$ cat src/rtl/buffer.sv
// Circular sample buffer: one din sample stored per clk edge, with running
// max/min over valid entries, next write index and random-access read.
module buffer #(
    parameter int WIDTH = 8,
    parameter int DEPTH = 16,
    parameter int AW    = $clog2(DEPTH)
) (
    input  logic             clk,
    input  logic             reset,
    input  logic [WIDTH-1:0] din,
    input  logic [7:0]       rd_addr,
    output logic [WIDTH-1:0] max,
    output logic [WIDTH-1:0] min,
    output logic [7:0]       wr_addr,
    output logic [WIDTH-1:0] dout
);

    logic [WIDTH-1:0] mem [DEPTH];
    logic [DEPTH-1:0] valid;
    logic [AW-1:0]    wptr;

    always_ff @(posedge clk) begin
        if (reset) begin
            for (int i = 0; i < DEPTH; i++) begin
                mem[i] <= '0;
            end
            valid <= '0;
            wptr  <= '0;
        end else begin
            mem[wptr]   <= din;
            valid[wptr] <= 1'b1;
            wptr        <= wptr + AW'(1);
        end
    end

    // Reductions only see written slots, so an empty ring yields max=0, min=all-ones.
    always_comb begin
        max = '0;
        min = '1;
        for (int i = 0; i < DEPTH; i++) begin
            if (valid[i]) begin
                if (mem[i] > max) max = mem[i];
                if (mem[i] < min) min = mem[i];
            end
        end
    end

    assign dout    = mem[rd_addr[AW-1:0]];
    assign wr_addr = 8'(wptr);

    // Upper read-address bits alias modulo DEPTH and are intentionally ignored.
    generate
        if (AW < 8) begin : g_rd_alias
            logic unused_rd_bits;
            assign unused_rd_bits = ^rd_addr[7:AW];
        end
    endgenerate

endmodule

$ cat config.mk
export PLATFORM = asap7
export DESIGN_NAME = buffer
export DESIGN_NICKNAME = d
export VERILOG_FILES = /design/src/rtl/buffer.sv
export SDC_FILE = /design/constraint.sdc
export NUM_CORES = 1
export LEC_CHECK = 0
export BUFFER_PORTS_ARGS = -buffer_cell BUFx4_ASAP7_75t_R
export CORE_ASPECT_RATIO = 0.75
export CORE_MARGIN = 1.5
export CORE_UTILIZATION = 40
export CORNER = BC
export DETAILED_ROUTE_END_ITERATION = 6
export GPL_ROUTABILITY_DRIVEN = 1
export PLACE_DENSITY = 0.59
export SYNTH_ARGS = -nofsm -noshare
export SYNTH_HDL_FRONTEND = slang
export SYNTH_SLANG_ARGS = --single-unit
$ cat constraint.sdc
# times in ps, capacitances in fF
create_clock -name clk -period 6350 [get_ports clk]
set_clock_uncertainty 20 [all_clocks]
set_input_delay 952.5 -clock clk [delete_from_list [all_inputs] [get_ports clk]]
set_output_delay 952.5 -clock clk [all_outputs]
set_load 1 [all_outputs]
==> qor.yml, run 1 <==
die:
  fp-row-count: 89
  die_x_microns: 35.42
  fp.coreArea_sq_um: 778.6
  die_height_microns: 27.31
  die_area_sq_um: 967.4
  starting_density_of_the_core_pct: 40.50
  ios: 50
sta:
  fmax_mhz: 266.5
  worst_pin_slew_ps: 285.9
  unrepaired_setup_endpoints_after_global_routing: "false"
  finalMaxSlewViolations: 0
  setup_viol_count_final: 0
  final_critical_path_required_period_ps: 3752
  relSlewSlack_pct: 10.65
  timing.final.hold_violations: 0
  fin_setup_tns_ps: 0
  finalCritPeriodShare_pct: 59.09
final_layout:
  antenna-diode-count: 0
  post_route_cells_drive_above_1_share_pct: 33.87
  finalNetCount: 2615
  area_growth_pct: 0.3099
  layout.filler_cells: 3846
  final_cell_area_sq_um: 316.3
  final_core_utilization_pct: 40.62
global_routing:
  grt_max_degree: 106
  first_global_vias: 23406
  grt_usage_pct: 11.26
  grt_overflow: 0
  grt_pass1_wl_microns: 13810
synth:
  synth_async_sr_flop_share_pct: 0
  synth_compound_area_share_pct: 46.46
  post_synth_fa_ha_maj_area_fraction_pct: 2.206
  synthDominantAreaCellType: "DFFHQNx1"
  ys_seq_elements: 148
  post_synth_xor_area_fraction_pct: 2.011
  synth.area.top_cells: "DFFHQNx1 14%, AO21x1 7.5%, NAND2x1 6.7%"
  postSynthAreaPerCell_sq_um: 0.1153
  proportion_of_synthesized_chip_area_in_sequential_cells_pct: 13.69
  yosys.area.top_type_share_pct: 13.69
  synth_comb_area_leader: "compound AO/OA/AOI/OAI gates"
  yosysWarningCount: 1
  yosysUniqueCellTypes: 55
  synth_simple_gate_area_share_pct: 27.65
  synthesis.instances: 2735
  mappedNetlistArea_sq_um: 315.3
  synth_flop_cell: "DFFHQNx1"
power_and_ir_drop:
  intPower_mw: 0.1199
  sw_frac_of_total_pct: 41.60
  power_leakage_nw: 219.6
  peakVddDrop_mv: 0.2564
  power.clock.fraction_pct: 23.1
  power.share.sequential_pct: 18.5
  p_comb_share_pct: 58.4
  net-switching-power_mw: 0.08557
  power_mw: 0.2057
  power_per_cell_area_nw_per_um2: 650.4
setup_path:
  crit_slowest_cell: "INVx1"
  worst-endpoint-arrival_ps: 2780
  timing_worst_setup_path_type: "reg2out"
  critical_path_peak_fanout: 26
  end_kind: "primary output"
  cp.required_ps: 5378
  crit_path_max_incr_delay_ps: 92
  crit_path_frequent_cell: "AOI211x1"
  start_kind: "register"
hold_path:
  worst_hold_path_type: "reg2reg"
clocking:
  post-cts-setup-buffers: 0
  htreeDepth: 4
  count_of_hold_fix_buffers_inserted_at_cts: 0
  cts_made_buffers: 17
  clk-insertion-delay-late_ps: 61
  ctsLongestPathBuffers: 2
  clock_tree_from_tritoncts: "done"
  clock-root-buffer: "BUFx8"
  post_cts_sizing: 0
  cts_num_sinks: 148
  clk_transition_reported_paths_ps: 10
placement:
  port_buffers: 41
  place.gp.congestion: 0.6121
  dpl_cell_area_sq_um: 309.1
  dpl.hpwl_microns: 7308
drt:
  avgViaCountPerCell: 9.962
  detailroute.wirelength.m3_microns: 4143
  wirelength_microns: 9568
  detailedRoute.firstPassIterationCount: 6
  drt_iter0_markers: 853
  final_antenna_net_count: 0
  drc_errors: 0
  dr_wl_m4_microns: 1377
  routed_wire_length_per_instance_microns: 3.381
  vias: 28193
  wl_m2_microns: 3943
outcome:
  outcome: "complete, no violations"
flow_run:
  cap_viol_max_count: 0
cells in the mapped netlist (56+ instances only):
master	n
AND2x2	185
AND3x1	93
AO211x2	63
AO21x1	269
AO22x1	119
AO32x1	56
AOI21x1	101
BUFx2	156
DFFHQNx1	148
INVx1	186
NAND2x1	243
NOR2x1	82
OA211x2	178
OA21x2	123
OAI21x1	59
OR2x2	87
OR3x1	103
layout by cell type, fill, tap and decap left out, types with 41 or more instances in the layout:
cell type | netlist | routed
AND2x2 | 185 | 185
AND3x1 | 93 | 93
AO211x2 | 63 | 63
AO21x1 | 269 | 269
AO22x1 | 119 | 119
AO32x1 | 56 | 56
AOI21x1 | 101 | 101
BUFx4 | 0 | 41
DFFHQNx1 | 148 | 148
INVx1 | 186 | 186
MAJx2 | 53 | 53
NAND2x1 | 243 | 243
NOR2x1 | 82 | 82
OA211x2 | 178 | 178
OA21x2 | 123 | 123
OAI21x1 | 59 | 59
OR2x2 | 87 | 87
OR3x1 | 103 | 103
OR4x1 | 41 | 41
kinds of logic after synthesis:
group                    count (synthesis)
AO/OA/AOI/OAI                         1167
XOR/XNOR                                39
adder cells (fa/ha/maj)                 53
buffers and inverters                  387
flip-flops                             148
other                                    1
AND/OR/NAND/NOR                        940
power groups by stage:
stage	Combinational [mW]	Clock, mW	Sequential, mW
after floorplan	0.111	0	0.0379
after global routing	0.124	0.0487	0.0382
final	0.120	0.0475	0.0381
after CTS	0.118	0.0475	0.0381
after global placement	0.117	0	0.0391
after detailed placement	0.118	0	0.0391
sequential cells by signal (all words and copies together), names as in the netlist:
signal and count:
wptr 4, valid 16, mem 128
critical path: cells and delay by family, from the launching register on:
family                 cells  cell delay (ps)
AND/OR/NAND/NOR           21              625
AO/OA/AOI/OAI             44             1748
flip-flops                 1               82
buffers and inverters      2              112
XOR/XNOR                   3               80
metal layers:
metal | share of wire [%] | track usage (%) | vias to the layer above
M1 | - | - | 9977
M2 | 41 | 29.87 | 15725
M3 | 43 | 20.17 | 2373
M4 | 14 | 3.707 | 116
M5 | 1.1 | 1.042 | 2
M6 | 0.010 | 0 | 0
M7 | 0 | 0 | -
stage by stage:
stage                     setup WS (ps)  instances  hold WS (ps)
after global placement             2745       2801         34.18
final                              2598       2830         35.89
after CTS                          2650       2830         34.94
after detailed placement           2723       2801         34.35
after global routing               2522       2830         37.65
after floorplan                    3421       2738         29.60
layout make-up:
class,count,area (sq um),share of cell area (%)
Multi-Input combinational cell,2199,247.0,78.09
Sequential cell,148,43.16,13.64
Inverter,186,8.136,2.572
Clock buffer,24,6.707,2.120
Tap cell,223,6.503,2.056
Timing Repair Buffer,41,4.184,1.323
Clock inverter,5,0.4520,0.1429
Tie cell,4,0.1750,0.05532
worst paths after layout:
check / from / end / slack [ps] / cells past startpoint
max: valid[0]$_SDFF_PP0_ / max[1] / 2598 / 70
min: valid[7]$_SDFF_PP0_ / valid[7]$_SDFF_PP0_ / 36 / 2
max reg2reg: valid[0]$_SDFF_PP0_ / valid[0]$_SDFF_PP0_ / 6104 / 2
min reg2reg: valid[7]$_SDFF_PP0_ / valid[7]$_SDFF_PP0_ / 36 / 2
(Power assumes the default switching activity.)
==> run 2: changes to the inputs <==
ABC_AREA = 1   (was not set)
clock period = 3690 ps   (was 6350 ps; I/O delays follow)
==> qor.yml, run 2 <==
drt:
  drc_errors: 0
  detailedRoute.firstPassIterationCount: 4
  drt_iter0_markers: 637
  routed_wire_length_per_instance_microns: 2.842
  vias: 36600
  wirelength_microns: 12520
  avgViaCountPerCell: 8.307
  final_antenna_net_count: 0
sta:
  finalMaxSlewViolations: 0
  finalCritPeriodShare_pct: 92.91
  fmax_mhz: 291.7
  setup_viol_count_final: 0
  hold_ws_ps: 37.00
  worst_pin_slew_ps: 271.8
  fin_setup_tns_ps: 0
  final_critical_path_required_period_ps: 3428
  unrepaired_setup_endpoints_after_global_routing: "false"
  timing.final.hold_violations: 0
  relSlewSlack_pct: 15.05
clocking:
  clock-root-buffer: "BUFx8"
  ctsLongestPathBuffers: 2
  htreeDepth: 4
  clk_transition_reported_paths_ps: 12
  count_of_hold_fix_buffers_inserted_at_cts: 0
  cts_made_buffers: 17
  clk-insertion-delay-late_ps: 63
  clock_tree_from_tritoncts: "done"
  post_cts_sizing: 0
  post-cts-setup-buffers: 0
  cts_num_sinks: 148
global_routing:
  first_global_vias: 31135
  grt_overflow: 0
  grt_pass1_wl_microns: 18420
  grt_max_degree: 45
  grt_usage_pct: 10.91
power_and_ir_drop:
  peakVddDrop_mv: 0.4171
  power_mw: 0.5349
  p_comb_share_pct: 71.8
  power.share.sequential_pct: 12.4
  power_leakage_nw: 279.6
  power.clock.fraction_pct: 15.8
  sw_frac_of_total_pct: 57.25
  power_per_cell_area_nw_per_um2: 1176
  net-switching-power_mw: 0.3062
  intPower_mw: 0.2284
setup_path:
  critical_path_peak_fanout: 18
  timing_worst_setup_path_type: "reg2out"
  cp.required_ps: 3117
  crit_path_frequent_cell: "NAND2x1"
  crit_path_max_incr_delay_ps: 126
  worst-endpoint-arrival_ps: 2855
  start_kind: "register"
  crit_slowest_cell: "DFFHQNx1"
  end_kind: "primary output"
  regToRegSetupSlack_ps: 3468
placement:
  dpl.hpwl_microns: 10050
  place.gp.congestion: 0.6122
  port_buffers: 41
final_layout:
  antenna-diode-count: 0
  final_core_utilization_pct: 40.49
  finalNetCount: 4143
  area_growth_pct: 0.1605
  reg.largest.list: "mem: 128 flops, valid: 16 flops, wptr: 4 flops"
  sequential_cell_area_sq_um: 43.16
  multi_input_area_sq_um: 363.7
  post_route_cells_drive_above_1_share_pct: 5.727
  layout.filler_cells: 5921
  layout_common_cells: "746 x NAND2x1, 630 x AOI21x1, 623 x OAI21x1"
  top_register: "mem"
  layout_commonest_cell: "NAND2x1"
  number_of_flip_flops_under_the_largest_register_name: 128
synth:
  synthDominantAreaCellType: "AOI21x1"
  ys_seq_elements: 148
  postSynthAreaPerCell_sq_um: 0.1056
  mappedNetlistArea_sq_um: 454.1
  dominant_cell_by_count_in_the_synthesized_netlist: "NAND2x1"
  yosysUniqueCellTypes: 38
  proportion_of_synthesized_chip_area_in_sequential_cells_pct: 9.504
  yosysWarningCount: 1
  ys_top_cells_by_count: "746 x NAND2x1, 630 x AOI21x1, 623 x OAI21x1"
  synth.area.top_cells: "AOI21x1 16%, OAI21x1 16%, NAND2x1 14%"
  yosys.area.top_type_share_pct: 16.18
  synthesis.instances: 4299
  synth_flop_cell: "DFFHQNx1"
  synth_async_sr_flop_share_pct: 0
die:
  fp-row-count: 107
  die_area_sq_um: 1349
  die_x_microns: 41.91
  starting_density_of_the_core_pct: 40.43
  fp.coreArea_sq_um: 1123
  ios: 50
  die_height_microns: 32.18
hold_path:
  worst_hold_path_type: "reg2reg"
outcome:
  outcome: "complete, no violations"
flow_run:
  cap_viol_max_count: 0
## run 2: changes by cell type after synthesis, sizes merged, moves of 125 or more
cell / before / now
OAI21: 59 / 623
AOI21: 101 / 630
NAND2: 245 / 759
NOR2: 83 / 594
INV: 186 / 547
OA211: 178 / 1
NAND3: 15 / 172
AND2: 186 / 40
AO21: 278 / 153
## run 2: final cells by class
cell class                      instances  share of cell area, %
Multi-Input combinational cell       3350                  79.97
Tap cell                              268                  1.718
Timing Repair Buffer                   57                  1.606
Sequential cell                       148                  9.488
Inverter                              547                  5.296
Clock inverter                         13                 0.5994
Tie cell                                4                0.03847
Clock buffer                           19                  1.289
## run 2: cell families after synthesis
family                   after synthesis  synth area share, %
AND/OR/NAND/NOR                     1705                37.81
buffers and inverters                800                10.39
adder cells (fa/ha/maj)                1              0.02890
AO/OA/AOI/OAI                       1606                40.91
flip-flops                           148                9.504
XOR/XNOR                              38                1.342
other                                  1             0.009632
## run 2: stage by stage
step,cells,cell area [sq um],setup WS (ps)
after floorplan,4302,454.2,1220
after global placement,4360,443.3,356.9
after detailed placement,4371,445.6,378.6
after CTS,4403,454.2,302.2
after global routing,4406,454.8,164.2
final,4406,454.8,261.5
## run 2: metal layers
layer,wire length [microns],track usage [%],vias to the layer above
M7,0,0,-
M6,0,0,0
M5,133,1.186,2
M3,5378,19.08,2219
M2,5595,29.86,20393
M1,-,-,13858
M4,1412,3.125,128
## run 2: power by group through the flow
stage	sequential (mW)	clock [mW]	combinational [mW]
6_report	0.0662	0.0847	0.384
5_1_grt	0.0663	0.0876	0.400
4_1_cts	0.0662	0.0852	0.382
3_5_place_dp	0.0681	0	0.382
3_3_place_gp	0.0681	0	0.372
2_1_floorplan	0.0652	0	0.354
## run 2: worst paths after layout
| path | start | to | depth (start not counted) |
|---|---|---|---|
| setup reg to reg | wptr[2]$_SDFF_PP0_ | mem[15][3]$_SDFFCE_PN0P_ | 4 |
| setup / recovery | valid[0]$_SDFF_PP0_ | max[1] | 102 |
| hold reg to reg | valid[8]$_SDFF_PP0_ | valid[8]$_SDFF_PP0_ | 2 |
| hold / removal | valid[8]$_SDFF_PP0_ | valid[8]$_SDFF_PP0_ | 2 |
## run 2: worst max-delay path, delay by kind of cell, from the launching register on
kind                   cells  cell delay [ps]
AO/OA/AOI/OAI             34             1214
flip-flops                 1              126
XOR/XNOR                   2               61
buffers and inverters      4               63
AND/OR/NAND/NOR           62             1222
==> run 3: changes to the inputs <==
REMOVE_ABC_BUFFERS = 1   (was not set)
==> qor.yml, run 3 (synthesized netlist as in run 2, its figures left out) <==
setup_path:
  timing_worst_setup_path_type: "reg2out"
  reg2regPathDepth: 4
  cp.required_ps: 3117
  crit_path_max_incr_delay_ps: 126
  crit_path_frequent_cell: "NAND2x1"
  end_kind: "primary output"
  worst-endpoint-arrival_ps: 2833
  start_kind: "register"
  crit_slowest_cell: "DFFHQNx1"
  critical_path_peak_fanout: 18
placement:
  place.gp.congestion: 0.6064
  placed_cell_count: 4370
  port_buffers: 41
  dpl.hpwl_microns: 10020
sta:
  setup_viol_count_final: 0
  timing.final.hold_violations: 0
  finalCritPeriodShare_pct: 92.30
  relSlewSlack_pct: 33.17
  worst_pin_slew_ps: 213.9
  fin_setup_tns_ps: 0
  finalMaxSlewViolations: 0
  fmax_mhz: 293.6
  unrepaired_setup_endpoints_after_global_routing: "false"
  final_critical_path_required_period_ps: 3406
drt:
  dr_wl_m4_microns: 1315
  drc_errors: 0
  routed_wire_length_per_instance_microns: 2.874
  final_antenna_net_count: 0
  wl_m2_microns: 5697
  avgViaCountPerCell: 8.243
  drt_iter0_markers: 633
  detailedRoute.firstPassIterationCount: 4
  detailroute.wirelength.m3_microns: 5502
  wirelength_microns: 12660
  vias: 36302
power_and_ir_drop:
  power_per_cell_area_nw_per_um2: 1184
  power_leakage_nw: 280.3
  peakVddDrop_mv: 0.4597
clocking:
  cts_num_sinks: 148
  htreeDepth: 4
  clock-root-buffer: "BUFx8"
  cts_made_buffers: 17
  post_cts_sizing: 0
  clk-insertion-delay-late_ps: 61
  count_of_hold_fix_buffers_inserted_at_cts: 0
  clock_tree_from_tritoncts: "done"
  ctsLongestPathBuffers: 2
  post-cts-setup-buffers: 0
  clk_transition_reported_paths_ps: 11
hold_path:
  worst_hold_path_type: "reg2reg"
  hold_depth: 2
final_layout:
  layout_commonest_cell: "NAND2x1"
  reg.largest.list: "mem: 128 flops, valid: 16 flops, wptr: 4 flops"
  finalNonFillerCells: 4404
  antenna-diode-count: 0
  post_route_cells_drive_above_1_share_pct: 5.682
  layout_common_cells: "746 x NAND2x1, 630 x AOI21x1, 623 x OAI21x1"
  top_register: "mem"
  area_growth_pct: 0.1220
  finalNetCount: 4141
  layout.filler_cells: 5828
  multi_input_area_sq_um: 363.7
  number_of_flip_flops_under_the_largest_register_name: 128
  sequential_cell_area_sq_um: 43.16
outcome:
  outcome: "complete, no violations"
global_routing:
  grt_pass1_wl_microns: 18620
  first_global_vias: 30891
  grt_overflow: 0
  grt_usage_pct: 11.09
  grt_max_degree: 72
die:
  fp.coreArea_sq_um: 1123
  fp-row-count: 107
  die_area_sq_um: 1349
  die_height_microns: 32.18
  starting_density_of_the_core_pct: 40.43
  ios: 50
  die_x_microns: 41.91
flow_run:
  cap_viol_max_count: 0
==> run 3: final cells by class <==
class                      instances  share of cell area [%]
multi-input combinational       3350                   80.00
clock buffer                      24                   1.591
sequential                       148                   9.492
clock inverter                     8                  0.2726
inverter                         547                   5.298
tap                              268                   1.719
timing repair buffer              55                   1.594
tie                                4                 0.03848
==> run 3: worst max-delay path, delay by kind of cell (launching register included) <==
kind | cells | cell delay, ps
xor gates and xnor gates | 2 | 58
AOI/OAI and AO/OA | 30 | 1166
buffers and inverters | 3 | 44
DFF | 1 | 126
and+or+nand+nor | 66 | 1267
==> run 3: per-stage QoR <==
stage          setup slack, ps  util (%)  power [mW]  instance area [sq um]  hold slack, ps
2_1_floorplan            654.0         -      0.3962                  431.1           33.69
3_3_place_gp             372.5     39.47      0.4385                  443.3           36.67
3_5_place_dp             396.8     39.68      0.4474                  445.7           37.10
4_1_cts                  321.8     40.43      0.5372                  454.1           37.58
5_1_grt                  182.0     40.48      0.5575                  454.7           39.69
6_report                 284.0     40.48      0.5384                  454.7           38.30
==> run 3: final timing paths <==
check	start	to	slack (ps)
setup reg to reg	wptr[2]$_SDFF_PP0_	mem[15][7]$_SDFFCE_PN0P_	3442
hold reg to reg	valid[4]$_SDFF_PP0_	valid[4]$_SDFF_PP0_	38
setup / recovery	valid[0]$_SDFF_PP0_	max[1]	284
hold / removal	valid[4]$_SDFF_PP0_	valid[4]$_SDFF_PP0_	38
==> run 3: routing by layer <==
layer / global-route usage (%) / share of wire [%]
M2: 30.30 / 45
M6: 0 / 0.0079
M4: 2.933 / 10
M7: 0 / 0
M5: 1.157 / 1.1
M3: 19.66 / 43
==> run 3: report_power, final <==
part	internal [mW]	switching, mW
clock	0.0583	0.0325
sequential	0.0624	0.00392
combinational	0.116	0.265
total	0.237	0.301
